===== config.mk =====
export PLATFORM = ihp-sg13g2
export DESIGN_NAME = knn_selector_flat
export DESIGN_NICKNAME = d
export VERILOG_FILES = /design/src/rtl/knn_selector_if.sv /design/src/rtl/knn_selector.sv /design/src/flat_wrapper.sv
export SDC_FILE = /design/constraint.sdc
export NUM_CORES = 1
export LEC_CHECK = 0
export BUFFER_PORTS_ARGS = -buffer_cell sg13g2_buf_1
export CAP_MARGIN = 15
export CORE_MARGIN = 25
export CORE_UTILIZATION = 46
export CTS_CLUSTER_SIZE = 7
export DETAILED_ROUTE_END_ITERATION = 8
export GPL_TIMING_DRIVEN = 0
export HOLD_SLACK_MARGIN = 0.1
export PLACE_DENSITY = 0.67
export SLEW_MARGIN = 0
export SYNTH_ARGS = -nofsm -noshare
export SYNTH_HDL_FRONTEND = slang
export SYNTH_SLANG_ARGS = --single-unit

===== constraint.sdc =====
create_clock -name clk -period 1.45 [get_ports clk]
set_clock_uncertainty 0.15 [all_clocks]
set_input_delay 0.145 -clock clk [delete_from_list [all_inputs] [get_ports clk]]
set_output_delay 0.145 -clock clk [all_outputs]
set_load 0.01 [all_outputs]

===== src/rtl/knn_selector_if.sv =====
// Stream interface of the K-nearest selector: (distance, label) samples in,
// held array of K nearest labels plus publish pulse out.
interface knn_selector_if #(
  parameter int LBL_LEN  = 10,
  parameter int K_NUM    = 5,
  parameter int DIST_LEN = 12
);
  localparam int CNT_W = $clog2(K_NUM + 1);

  logic                in_valid;
  logic                in_ready;
  logic [DIST_LEN-1:0] in_dist;
  logic [LBL_LEN-1:0]  in_lbl;
  logic                in_last;
  logic [LBL_LEN-1:0]  outL [K_NUM];
  logic                out_valid;
  logic [CNT_W-1:0]    out_count;

  modport master (
    output in_valid, in_dist, in_lbl, in_last,
    input  in_ready, outL, out_valid, out_count
  );

  modport slave (
    input  in_valid, in_dist, in_lbl, in_last,
    output in_ready, outL, out_valid, out_count
  );
endinterface


===== src/rtl/knn_selector.sv =====
// Streaming K-nearest selector: keeps the K_NUM smallest distances of a frame
// in a sorted slot array and publishes their labels when the frame ends.
module knn_selector #(
  parameter int LBL_LEN  = 10,
  parameter int K_NUM    = 5,
  parameter int DIST_LEN = 12
) (
  input  logic           clk,
  input  logic           rst_n,
  knn_selector_if.slave  bus
);
  localparam int CNT_W = $clog2(K_NUM + 1);

  typedef enum logic {S_COLLECT, S_PUBLISH} state_t;

  state_t              state;
  logic [DIST_LEN-1:0] slot_dist [K_NUM];
  logic [LBL_LEN-1:0]  slot_lbl  [K_NUM];
  logic [K_NUM-1:0]    slot_valid;
  logic [CNT_W-1:0]    count;
  logic [K_NUM-1:0]    lt;
  logic                accept;

  assign accept = bus.in_valid && bus.in_ready;

  // An empty slot always accepts, so an all-ones distance still finds a home.
  always_comb begin
    lt = '0;
    for (int i = 0; i < K_NUM; i++) begin
      lt[i] = (bus.in_dist < slot_dist[i]) || !slot_valid[i];
    end
  end

  always_ff @(posedge clk or negedge rst_n) begin
    if (!rst_n) begin
      state         <= S_COLLECT;
      count         <= '0;
      slot_valid    <= '0;
      bus.in_ready  <= 1'b0;
      bus.out_valid <= 1'b0;
      bus.out_count <= '0;
      for (int i = 0; i < K_NUM; i++) begin
        slot_dist[i] <= '1;
        slot_lbl[i]  <= '0;
        bus.outL[i]  <= '0;
      end
    end else begin
      case (state)
        S_COLLECT: begin
          bus.out_valid <= 1'b0;
          bus.in_ready  <= 1'b1;
          if (accept) begin
            // Parallel compare-shift: the last slot's entry falls off the end.
            if (lt[0]) begin
              slot_dist[0]  <= bus.in_dist;
              slot_lbl[0]   <= bus.in_lbl;
              slot_valid[0] <= 1'b1;
            end
            for (int i = 1; i < K_NUM; i++) begin
              if (lt[i-1]) begin
                slot_dist[i]  <= slot_dist[i-1];
                slot_lbl[i]   <= slot_lbl[i-1];
                slot_valid[i] <= slot_valid[i-1];
              end else if (lt[i]) begin
                slot_dist[i]  <= bus.in_dist;
                slot_lbl[i]   <= bus.in_lbl;
                slot_valid[i] <= 1'b1;
              end
            end
            if (count != CNT_W'(K_NUM)) begin
              count <= count + 1'b1;
            end
            if (bus.in_last) begin
              state        <= S_PUBLISH;
              bus.in_ready <= 1'b0;
            end
          end
        end

        S_PUBLISH: begin
          // Unfilled entries repeat the nearest label so a divide-by-K average
          // downstream stays inside the real label cluster.
          for (int i = 0; i < K_NUM; i++) begin
            bus.outL[i]  <= slot_valid[i] ? slot_lbl[i] : slot_lbl[0];
            slot_dist[i] <= '1;
            slot_lbl[i]  <= '0;
          end
          bus.out_count <= count;
          bus.out_valid <= 1'b1;
          slot_valid    <= '0;
          count         <= '0;
          bus.in_ready  <= 1'b1;
          state         <= S_COLLECT;
        end

        default: begin
          state <= S_COLLECT;
        end
      endcase
    end
  end
endmodule


===== src/flat_wrapper.sv =====
// flat-port wrapper written by rule: the top's interface ports become plain ports
module knn_selector_flat 
#(
  parameter int LBL_LEN  = 10,
  parameter int K_NUM    = 5,
  parameter int DIST_LEN = 12
)
  (clk, rst_n, bus_in_valid, bus_in_dist, bus_in_lbl, bus_in_last, bus_in_ready, bus_outL, bus_out_valid, bus_out_count);
  knn_selector_if #(.LBL_LEN(LBL_LEN), .K_NUM(K_NUM), .DIST_LEN(DIST_LEN)) bus_i ();
  input  logic clk;
  input  logic rst_n;
  input wire logic [$bits(bus_i.in_valid)-1:0] bus_in_valid;
  input wire logic [$bits(bus_i.in_dist)-1:0] bus_in_dist;
  input wire logic [$bits(bus_i.in_lbl)-1:0] bus_in_lbl;
  input wire logic [$bits(bus_i.in_last)-1:0] bus_in_last;
  output wire logic [$bits(bus_i.in_ready)-1:0] bus_in_ready;
  output wire logic [$bits(bus_i.outL)-1:0] bus_outL;
  output wire logic [$bits(bus_i.out_valid)-1:0] bus_out_valid;
  output wire logic [$bits(bus_i.out_count)-1:0] bus_out_count;
  assign bus_i.in_valid = bus_in_valid;
  assign bus_i.in_dist = bus_in_dist;
  assign bus_i.in_lbl = bus_in_lbl;
  assign bus_i.in_last = bus_in_last;
  assign bus_in_ready = bus_i.in_ready;
  assign bus_outL = {>>{bus_i.outL}};
  assign bus_out_valid = bus_i.out_valid;
  assign bus_out_count = bus_i.out_count;
  knn_selector #(.LBL_LEN(LBL_LEN), .K_NUM(K_NUM), .DIST_LEN(DIST_LEN)) u_core (.clk(clk), .rst_n(rst_n), .bus(bus_i));
endmodule

Word level (Yosys, flattened, before mapping)
Index checks and enable logic that the tools add are counted.
{"block": "classes", "bitwise": 1, "n_eq_ne": 8, "n_mux": 47, "reduce_logical": 17, "order_cmp": 5, "n_addsub": 1}
{"operator": "10-bit two-way mux", "n": 13}
{"operator": "60-bit one-hot mux with 2 select lines", "n": 1}
{"operator": "12-bit two-way mux", "n": 9}
{"operator": "50-bit one-hot mux with 2 select lines", "n": 1}
{"operator": "12-bit less-than comparator", "n": 5}
{"operator": "60-bit two-way mux", "n": 1}
{"operator": "50-bit two-way mux", "n": 1}
{"operator": "1-bit two-way mux", "n": 13}
{"operator": "3-bit by 1-bit inequality test with 1-bit output, second input constant", "n": 4}
{"operator": "2-bit AND reduction", "n": 6}
{"operator": "5-bit one-hot mux with 2 select lines", "n": 1}
{"operator": "3-bit two-way mux", "n": 2}
{"operator": "2-bit by 1-bit inequality test with 1-bit output, second input constant", "n": 3}
{"operator": "1-bit one-hot mux with 2 select lines", "n": 3}
{"operator": "3-bit one-hot mux with 2 select lines", "n": 1}
{"operator": "1-bit logical NOT", "n": 5}
{"operator": "1-bit logical OR", "n": 5}
{"operator": "5-bit two-way mux", "n": 1}
{"operator": "3-bit by 1-bit adder with 3-bit output, second input constant", "n": 1}
{"operator": "3-bit inequality test, second input constant", "n": 1}
{"operator": "1-bit logical AND", "n": 1}
{"operator": "1-bit inverter", "n": 1}
{"block": "totals", "input_bits": 26, "reg_bits": 174}

Longest topological paths before layout
Gate-level depths: netlist of the first run.
{"block": "depth", "depth_word": 6, "mapped_depth": 14, "mapped_depth_nobuf": 9}

Worst setup path before layout of the first run
OpenSTA, ideal clock, no wires.
{"block": "synth_path", "path_kind": "register to register", "from": "register u_core.slot_dist[43] in the netlist's numbering", "to": "register u_core.slot_dist[39] in the netlist's numbering", "setup_slack_ns": -0.136, "required_time_ns": 1.184, "period_less_slack_ns": 1.586, "setup_ns": 0.116, "arrival_ns": 1.319, "stages_incl_launch_ff": 12, "path_cell_list": "dfrbpq_1 or2_2 a21o_1 a21oi_2 o21ai_1 nand4_1 o21ai_1 buf_4 and2_2 buf_8 a22oi_1 inv_1"}
{"block": "synth_via", "elab_chain_cells": 4}
{"item": "from (decl)", "line_no": "knn_selector.sv:17", "source": "logic [DIST_LEN-1:0] slot_dist [K_NUM];"}
{"item": "from (signal, indexed assignment)", "line_no": "knn_selector.sv:61", "source": "slot_dist[i] <= slot_dist[i-1];"}
{"item": "from (signal, indexed assignment)", "line_no": "knn_selector.sv:65", "source": "slot_dist[i] <= bus.in_dist;"}
{"item": "12-bit less-than comparator", "line_no": "knn_selector.sv:30", "source": "lt[i] = (bus.in_dist < slot_dist[i]) || !slot_valid[i];"}
{"item": "1-bit logical OR", "line_no": "knn_selector.sv:30"}
{"item": "3-bit by 1-bit inequality test with 1-bit output (no source line)"}
{"item": "2-bit AND reduction (no source line)"}
Every way passes these cells.
A chain may end at the register's enable or synchronous reset.

Worst setup path in the final report of the first run
{"block": "layout_path", "from": "register u_core.slot_dist[25] in the netlist's numbering", "to": "register u_core.slot_lbl[27] in the netlist's numbering"}
{"block": "layout_via", "elab_chain_cells": 4}
{"item": "12-bit less-than comparator", "line_no": "knn_selector.sv:30"}
{"item": "1-bit logical OR", "line_no": "knn_selector.sv:30"}
{"item": "3-bit by 1-bit inequality test with 1-bit output (no source line)"}
{"item": "2-bit AND reduction (no source line)"}
{"item": "to (signal, indexed assignment)", "line_no": "knn_selector.sv:62", "source": "slot_lbl[i] <= slot_lbl[i-1];"}
{"item": "to (signal, indexed assignment)", "line_no": "knn_selector.sv:66", "source": "slot_lbl[i] <= bus.in_lbl;"}
{"item": "to (decl)", "line_no": "knn_selector.sv:18", "source": "logic [LBL_LEN-1:0] slot_lbl [K_NUM];"}
Every way passes these cells.

==> results of run 1 <==
metal layers:
metal / wire length [um] / GRT usage [%]
Metal5: 90 / 0
Metal2: 21300 / 23.7
Metal3: 21700 / 17.4
Metal4: 3100 / 0.342
cell type report:
class | instances | area [um^2]
fillers | 1788 | 13600
flip-flops and latches | 174 | 8570
multi-input cells | 744 | 7190
repair buffers | 282 | 3460
clock buffers | 49 | 1500
plain buffers | 91 | 1460
inverters | 55 | 312
clock inverters | 14 | 76.2
registers in the layout, indices dropped and copies added, names as in the netlist:
register / cells
u_core.bus.in_ready: 1
u_core.slot_lbl: 50
u_core.count: 3
u_core.bus.outL: 50
u_core.state: 1
u_core.slot_dist: 60
u_core.slot_valid: 5
u_core.bus.out_count: 3
u_core.bus.out_valid: 1
worst register-to-register path, stage delays in order, from the launching register on:
cell	delay, ps
dfrbpq_2	190
a22oi_1	80
and2_1	110
a221oi_1	80
buf_2	130
o21ai_1	100
and4_1	230
a21oi_2	70
or2_2	180
a21oi_2	160
buf_8	120
buf_1	100
o21ai_1	60
path summary, 6_finish.rpt:
path	start	end	slack (ps)	depth (start not counted)
setup / recovery	u_core.slot_dist[25]	u_core.slot_lbl[27]	-430	12
hold / removal	bus_in_dist[0]	u_core.slot_dist[24]	110	5
setup reg to reg	u_core.slot_dist[25]	u_core.slot_lbl[27]	-430	12
hold reg to reg	u_core.bus.outL[30]	u_core.bus.outL[30]	140	2
max in group asynchronous	rst_n	u_core.bus.outL[39]	310	5
min in group asynchronous	rst_n	u_core.slot_lbl[22]	210	3
timing repair:
| action | CTS | global route |
|---|---|---|
| setup buffers | 61 | 24 |
| setup endpoints to repair | 137 | 140 |
| hold endpoints to repair | 81 | 2 |
| pin swaps | 40 | 47 |
| gates resized for setup | 156 | 87 |
| hold buffers | 28 | 1 |
Yosys cell counts, types with 8 or more instances:
cell type,n,area share [%]
dfrbpq_1,174,50
nand2_1,150,6.4
a21oi_1,120,6.4
o21ai_1,120,6.4
nor2_1,85,3.6
a22oi_1,70,4.5
buf_1,57,2.4
inv_1,54,1.7
nor2b_1,41,2.2
mux2_1,35,3.7
or2_1,20,1.1
buf_2,17,0.91
a21o_1,16,1.2
nand3_1,16,0.86
buf_8,15,2.1
nand2b_1,13,0.69
and2_1,11,0.59
nand2_2,8,0.51
power by group:
group / internal [mW] / total (mW) / switching [mW]
clock: 3.30 / 4.97 / 1.67
combinational: 1.57 / 3.31 / 1.74
sequential: 7.89 / 8.33 / 0.445
total: 12.8 / 16.6 / 3.86
metrics by stage:
step	cell area [um^2]	hold WS (ps)
2_1_floorplan	17200	45.5
3_3_place_gp	17800	51.0
3_5_place_dp	18500	54.0
4_1_cts	21900	83.4
5_1_grt	22600	119
6_report	22600	114
kinds of logic (layout without fill, tap and decap cells):
| group | count (synthesis) | in the layout | share of synthesized area (%) |
|---|---|---|---|
| simple gates | 369 | 369 | 17.6 |
| xor+xnor | 4 | 4 | 0.342 |
| mux | 35 | 35 | 3.74 |
| flops | 174 | 174 | 50.2 |
| buf+inv | 153 | 491 | 8.72 |
| compound gates | 336 | 336 | 19.4 |
==> impl_metrics.ini, run 1 <==
[outcome]
outcome = finished, violations left
violations = max-fanout violations, negative setup slack

[worst_hold_path]
min_path_type = in -> reg

[setup_path]
cp-end-kind = register
slowest_delay_ps = 230
crit_chain = a22oi_1 -> and2_1 -> a221oi_1 -> buf_2 -> o21ai_1 -> and4_1 -> a21oi_2 -> or2_2 -> a21oi_2 -> buf_8 -> buf_1 -> o21ai_1
crit_slowest_cell = and4_1
crit_family = compound AO/OA/AOI/OAI gates
path_max_fanout = 4
critPathLaunchType = register
cp_data_required_time_ps = 1550
worst-setup-path-type = reg -> reg
cp_num_buf_inv = 3
crit_arrival_ps = 1980

[floorplan]
initial_core_util_pct = 46.9
rows = 50
die_area_um2 = 58600
num_io_pins = 81
dieHeight_um = 242
core_um2 = 36200
tap_cells = 0
die_w_um = 242

[synth]
yosys_warnings = 1
synth-seq-cells = 174
yosysSeqAreaShare_pct = 50.2
syn_inst = 1071
syn-cell-area_um2 = 17000
postSynthAreaPerCell_um2 = 15.9
ys_types = 34
ys.flop_type = dfrbpq_1
synthesis.nets = 1097

[timing]
final-setup-viol-count = 111
hold_violations = 0
slew_headroom_pct = 88.1
slew_violations = 0
post-route-period-util_pct = 130
rsz0062_at_grt = true
fmax_ghz = 0.532
fanout_violations = 1
finalSetupTns_ps = -38400
layout_min_cycle_time_ps = 1880
tightest_slew_ps = 298
setup_slack_ps = -431

[cells_and_area]
area_growth_pct = 32.9
final_cells = 1409
layout_commonest_cell = buf_1
drive_gt1_share_pct = 19.4
final_core_util_pct = 62.3
diodes = 0
layout_common_cells = buf_1 (219), dfrbpq_1 (151), nand2_1 (122), o21ai_1 (120), a21oi_1 (108)
final_nets = 1423

[grt]
grt_max_degree = 17
grt_pass1_wl_mm = 67.5
grt_pass1_vias = 9171
antenna_found_initial = 0
overflow = 0
grt_usage_pct = 10.2

[clock_tree]
cts.path.max_buffers = 3
htree_num_levels = 5
cts-root-buf = buf_8
clk_latency_ps = 380
cts_sinks = 174
cts_tree = built
clkTransAtPathRegs_ps = 30
numCtsBuffers = 49

[route]
drt-pass1-iter-count = 5
post-route-drc-count = 0
vias = 9287
via_per_inst = 6.59
ant_nets = 0
drt-wirelength-per-cell_um = 32.8
drtIter0Drc = 624
routed_wl_mm = 46.2

[placement]
gp_congestion = 0.521
dp_cells = 1247
place_hpwl_mm = 33.6
preCtsSetupSlack_ps = -1280
port_buffers = 75

[power_and_ir_drop]
vdd_drop_max_mv = 30.7
power_mw = 16.6
cellLeakagePower_nw = 1050
p_per_area_nw_per_um2 = 736

[run]
maxCapViolCount = 0
Power figures use the tool's default switching activity.
==> inputs of run 2 (changes only) <==
--- a/config.mk
+++ b/config.mk
@@ -5,15 +5,15 @@
 export SDC_FILE = /design/constraint.sdc
 export NUM_CORES = 1
 export LEC_CHECK = 0
-export BUFFER_PORTS_ARGS = -buffer_cell sg13g2_buf_1
+export BUFFER_PORTS_ARGS = -buffer_cell sg13g2_buf_4
 export CAP_MARGIN = 15
-export CORE_MARGIN = 25
+export CORE_MARGIN = 20
 export CORE_UTILIZATION = 46
 export CTS_CLUSTER_SIZE = 7
 export DETAILED_ROUTE_END_ITERATION = 8
 export GPL_TIMING_DRIVEN = 0
 export HOLD_SLACK_MARGIN = 0.1
-export PLACE_DENSITY = 0.67
+export PLACE_DENSITY = 0.71
 export SLEW_MARGIN = 0
 export SYNTH_ARGS = -nofsm -noshare
 export SYNTH_HDL_FRONTEND = slang
==> run 2 against run 1 <==
  * The flow still finishes with violations (max-fanout violations, negative setup slack)
  * Cell count decreased by 0.43%
  * Register-to-register slack got worse by 30 ps
  * Utilization increased by 1.1 points
  * Clock power decreased by 0.8%
  * Highest routed layer unchanged
  * Sequential share of layout area decreased by 0.69 points
  * Global-route usage increased by 0.63 points
  * Power increased by 1.3%
  * Critical path depth increased by 1
  * Die area decreased by 8.1%
  * Largest power group unchanged
  * Count of clock-buffer cells in the layout unchanged
  * Critical path type unchanged
==> impl_metrics.ini, run 2 (synthesis results as in run 1) <==
[outcome]
outcome = finished, violations left
violations = max-fanout violations, negative setup slack

[setup_path]
cp_data_required_time_ps = 1550
cp_num_buf_inv = 4
timing.rr.end = u_core.slot_dist[34]
crit_chain = or2_1 -> o21ai_1 -> a221oi_1 -> buf_2 -> o21ai_1 -> and4_1 -> a21oi_2 -> buf_4 -> nor4_2 -> buf_2 -> buf_2 -> a22oi_1 -> o21ai_1
critPathLaunchType = register
cp-end-kind = register
crit_family = simple AND/OR/NAND/NOR gates
reg2reg_setup_slack_ps = -460
reg2reg_from = u_core.slot_dist[24]
path_max_fanout = 3
crit_arrival_ps = 2000
r2r_cells = 13
crit_slowest_cell = and4_1
slowest_delay_ps = 200
worst-setup-path-type = reg -> reg

[cells_and_area]
reg_top3 = u_core.slot_dist: 60 flops, u_core.bus.outL: 50 flops, u_core.slot_lbl: 50 flops
area_growth_pct = 35.2
diodes = 0
largest-register = u_core.slot_dist
largest_reg_flops = 60
final_nets = 1417
drive_gt1_share_pct = 23.2
final_core_util_pct = 63.4
layout_commonest_cell = dfrbpq_1
layout_common_cells = dfrbpq_1 (158), buf_1 (139), nand2_1 (122), o21ai_1 (120), a21oi_1 (112)

[placement]
gp_congestion = 0.499
place_hpwl_mm = 32.8
port_buffers = 75

[grt]
grt_pass1_vias = 9051
overflow = 0
grt_max_degree = 17
grt_usage_pct = 10.8
grt_pass1_wl_mm = 66.9
antenna_found_initial = 0

[floorplan]
tap_cells = 0
die_area_um2 = 53900
dieHeight_um = 232
num_io_pins = 81
die_w_um = 232
initial_core_util_pct = 46.9
rows = 50
core_um2 = 36200

[clock_tree]
cts_tree = built
htree_num_levels = 5
cts-root-buf = buf_8
cts.path.max_buffers = 3
cts_sinks = 174
numCtsBuffers = 49
clkTransAtPathRegs_ps = 30
clk_latency_ps = 380

[route]
routed_wl_mm = 45.8
ant_nets = 0
drtIter0Drc = 673
vias = 9338
post-route-drc-count = 0
drt-pass1-iter-count = 5
drt-wirelength-per-cell_um = 32.6
via_per_inst = 6.66

[timing]
final-setup-viol-count = 111
finalSetupTns_ps = -42160
slew_violations = 0
tightest_slew_ps = 282
slew_headroom_pct = 88.8
rsz0062_at_grt = true
hold_violations = 0
post-route-period-util_pct = 132
fanout_violations = 1
fmax_ghz = 0.524
setup_slack_ps = -458
layout_min_cycle_time_ps = 1910

[power_and_ir_drop]
cellLeakagePower_nw = 1050
p_per_area_nw_per_um2 = 733
vdd_drop_max_mv = 14.0

[worst_hold_path]
worst_hold_startpoint = bus_in_dist[0]
whs_path_depth = 5
worstHoldEndpoint = u_core.slot_dist[24]
min_path_type = in -> reg

[run]
maxCapViolCount = 0
-- run 2: per-layer routing --
metal	global-route usage [%]	wire, um	vias to the layer above
Metal1	-	-	4431
Metal2	26.3	21800	4367
Metal3	17.5	20400	532
Metal4	0.516	3570	8
Metal5	0	39	-
-- run 2: timing repair --
item                       CTS  global route
hold endpoints to repair    87             1
setup endpoints to repair  135           136
hold buffers                32             2
pin swaps                   28            55
resized for setup          147            62
setup buffers               48            16
-- run 2: tightest hold or removal path, stage by stage --
cell and delay (ps):
buf_16 50, dlygate4sd2_1 220, inv_2 60, a22oi_1 70
o21ai_1 60
-- run 2: how the worst max path moves through the flow --
| stage | from | end | cells after the start |
|---|---|---|---|
| final | u_core.slot_dist[24] | u_core.slot_dist[34] | 13 |
| after global routing | u_core.slot_dist[26] | u_core.slot_dist[14] | 13 |
| after CTS | u_core.slot_dist[48] | u_core.slot_dist[44] | 14 |
| after detailed placement | bus_in_dist[1] | u_core.slot_lbl[38] | 17 |
| after global placement | bus_in_dist[7] | u_core.slot_dist[7] | 12 |
| after floorplan | bus_in_dist[5] | u_core.slot_dist[39] | 12 |
-- run 2: area by class of cell --
class	instances	area, um^2
repair buffers	274	3920
clock buffers	49	1500
clock inverters	14	76.2
inverters	55	310
multi-input cells	744	7160
flip-flops and latches	174	8550
plain buffers	93	1440
fillers	1731	13200
-- run 2: where the power goes --
group / total, mW / switching [mW] / internal (mW)
Combinational: 3.52 / 1.72 / 1.80
Clock: 4.93 / 1.63 / 3.30
Sequential: 8.38 / 0.496 / 7.88
Total: 16.8 / 3.84 / 13.0
-- run 2: per-stage QoR --
step	worst slack (ps)	hold WS, ps	instances	instance area [um^2]	total power, mW
after floorplan	-122	45.5	1071	17200	9.88
final	-458	123	1403	23000	16.8
after global placement	-491	50.1	1146	18300	11.1
after detailed placement	-1140	52.3	1250	19100	11.3
after global routing	-542	121	1403	23000	17.4
after CTS	-388	61.4	1387	22400	16.6
==> inputs of run 3 (changes only) <==
--- a/config.mk
+++ b/config.mk
@@ -13,7 +13,8 @@
 export DETAILED_ROUTE_END_ITERATION = 8
 export GPL_TIMING_DRIVEN = 0
 export HOLD_SLACK_MARGIN = 0.1
-export PLACE_DENSITY = 0.71
+export PLACE_DENSITY = 0.68
+export SETUP_SLACK_MARGIN = 0.5
 export SLEW_MARGIN = 0
 export SYNTH_ARGS = -nofsm -noshare
 export SYNTH_HDL_FRONTEND = slang
==> constraint.sdc (replaced) <==
create_clock -name clk -period 2 [get_ports clk]
set_clock_uncertainty 0.15 [all_clocks]
set_input_delay 0.2 -clock clk [delete_from_list [all_inputs] [get_ports clk]]
set_output_delay 0.2 -clock clk [all_outputs]
set_load 0.01 [all_outputs]
==> run 3 against run 2 <==
  * The run ends with max-fanout violations unresolved
  * Fmax decreased by 1.5%
  * Via count decreased by 0.45%
  * Die area unchanged
  * Sequential share of layout area decreased by 0.20 points
  * Global-route usage increased by 0.24 points
==> impl_metrics.ini, run 3 (synthesis results as in run 1) <==
[outcome]
outcome = finished, violations left
violations = max-fanout violations

[setup_path]
cp_num_buf_inv = 6
critPathLaunchType = register
path_max_fanout = 7
worst-setup-path-type = reg -> reg
crit_chain = or2_1 -> a221oi_1 -> o21ai_1 -> a21o_1 -> a22oi_1 -> buf_8 -> buf_16 -> buf_1 -> o21ai_1 -> buf_2 -> buf_8 -> buf_4 -> a21oi_1 -> a21o_1
cp-end-kind = register
crit_family = compound AO/OA/AOI/OAI gates
cp_data_required_time_ps = 2100
slowest_delay_ps = 190
crit_arrival_ps = 2030
crit_slowest_cell = dfrbpq_2
timing.rr.end = u_core.slot_lbl[39]
reg2reg_setup_slack_ps = 60
r2r_cells = 14
startpoint = u_core.slot_dist[49]
reg2reg_from = u_core.slot_dist[49]

[placement]
gp_congestion = 0.500
preCtsSetupSlack_ps = -625
dp_cells = 1247
port_buffers = 75
place_hpwl_mm = 33.1

[cells_and_area]
diodes = 0
drive_gt1_share_pct = 23.4
final_core_util_pct = 63.8
largest-register = u_core.slot_dist
final_cells = 1406
final_nets = 1420
area_growth_pct = 35.9
reg_top3 = u_core.slot_dist: 60 flops, u_core.bus.outL: 50 flops, u_core.slot_lbl: 50 flops
largest_reg_flops = 60
layout_common_cells = dfrbpq_1 (158), buf_1 (143), nand2_1 (125), o21ai_1 (120), a21oi_1 (114)
layout_commonest_cell = dfrbpq_1

[run]
maxCapViolCount = 0

[route]
vias = 9296
metal2Wirelength_mm = 22.5
wl_metal4_mm = 2.68
drt-wirelength-per-cell_um = 33.0
ant_nets = 0
drt-pass1-iter-count = 4
drtIter0Drc = 652
post-route-drc-count = 0
wl_metal3_mm = 21.2
routed_wl_mm = 46.5
via_per_inst = 6.61

[power_and_ir_drop]
p_sw_share_pct = 22.8
p_per_area_nw_per_um2 = 529
combPwrFrac_pct = 21.1
cellLeakagePower_nw = 1040
internal_power_mw = 9.43
switchingPower_mw = 2.78
clock_power_share_pct = 29.2
power_mw = 12.2
vdd_drop_max_mv = 9.31
seqPwrFrac_pct = 49.7

[timing]
slew_violations = 0
rsz0062_at_grt = true
fanout_violations = 1
final-setup-viol-count = 0
tightest_slew_ps = 303
post-route-period-util_pct = 96.9
slew_headroom_pct = 87.9
hold_violations = 0
hold_ws_ps = 137
fmax_ghz = 0.516
setup_slack_ps = 62.6
layout_min_cycle_time_ps = 1940

[clock_tree]
cts.path.max_buffers = 3
cts_tree = built
htree_num_levels = 5
clk_latency_ps = 370
cts_sinks = 174
clkTransAtPathRegs_ps = 30
cts-root-buf = buf_8
numCtsBuffers = 49

[floorplan]
die_area_um2 = 53900
tap_cells = 0
initial_core_util_pct = 46.9
core_um2 = 36200
rows = 50
dieHeight_um = 232
die_w_um = 232
num_io_pins = 81

[worst_hold_path]
min_path_type = in -> reg
worstHoldEndpoint = u_core.slot_dist[50]
whs_path_depth = 4
worst_hold_startpoint = bus_in_dist[2]

[grt]
overflow = 0
grt_pass1_wl_mm = 68.2
grt_max_degree = 17
grt_pass1_vias = 9011
grt_usage_pct = 11.1
antenna_found_initial = 0
==> run 3: cell type report <==
cell class / instances / area, um^2
buffer: 98 / 1520
clock buffer: 49 / 1500
clock inverter: 14 / 76.2
fill: 1726 / 13100
inverter: 55 / 312
multi-input combinational: 744 / 7140
sequential: 174 / 8550
timing repair buffer: 272 / 3980
==> run 3: layer usage <==
layer	global-route usage, %	part of all wire, %	vias to the layer above
Metal1	-	-	4453
Metal2	27.1	48	4437
Metal3	17.9	46	398
Metal4	0.210	5.8	8
Metal5	0	0.18	-
==> run 3: how the worst max path moves through the flow <==
stage / to / slack [ps] / cells after the start
2_1_floorplan: u_core.slot_dist[39] / 380 / 12
3_3_place_gp: u_core.slot_dist[7] / -30 / 12
3_5_place_dp: u_core.slot_lbl[37] / -630 / 17
4_1_cts: u_core.slot_dist[26] / 160 / 13
5_1_grt: u_core.slot_lbl[28] / -40 / 14
6_report: u_core.slot_lbl[39] / 60 / 14
==> run 3: metrics by stage <==
step / area (um^2) / TNS [ps]
after floorplan: 17200 / 0
after global placement: 18300 / -246
after detailed placement: 19000 / -37080
after CTS: 22600 / 0
after global routing: 23100 / -226
final: 23100 / 0
==> run 3: power by group through the flow <==
| stage | clock network [mW] | logic (mW) | registers [mW] |
|---|---|---|---|
| final | 3.57 | 2.58 | 6.07 |
| after floorplan | 0 | 1.12 | 6.04 |
| after global routing | 3.75 | 2.78 | 6.12 |
| after CTS | 3.58 | 2.45 | 6.05 |
| after global placement | 0 | 1.96 | 6.08 |
| after detailed placement | 0 | 2.09 | 6.08 |
==> run 3: worst reg2reg max path, stage delays in order, from the launching register on <==
cell      delay (ps)
dfrbpq_2         190
or2_1            110
a221oi_1         160
o21ai_1          120
a21o_1           150
a22oi_1          130
buf_8            110
buf_16            70
buf_1             70
o21ai_1           80
buf_2            100
buf_8             80
buf_4             90
a21oi_1           90
a21o_1           100
==> run 3: repair_timing <==
action | CTS | global route
resized for setup | 174 | 43
setup buffers | 53 | 17
pin swaps | 61 | 34
endpoints found under the hold margin | 76 | 1
setup endpoints to repair | 116 | 116
hold buffers | 25 | 1
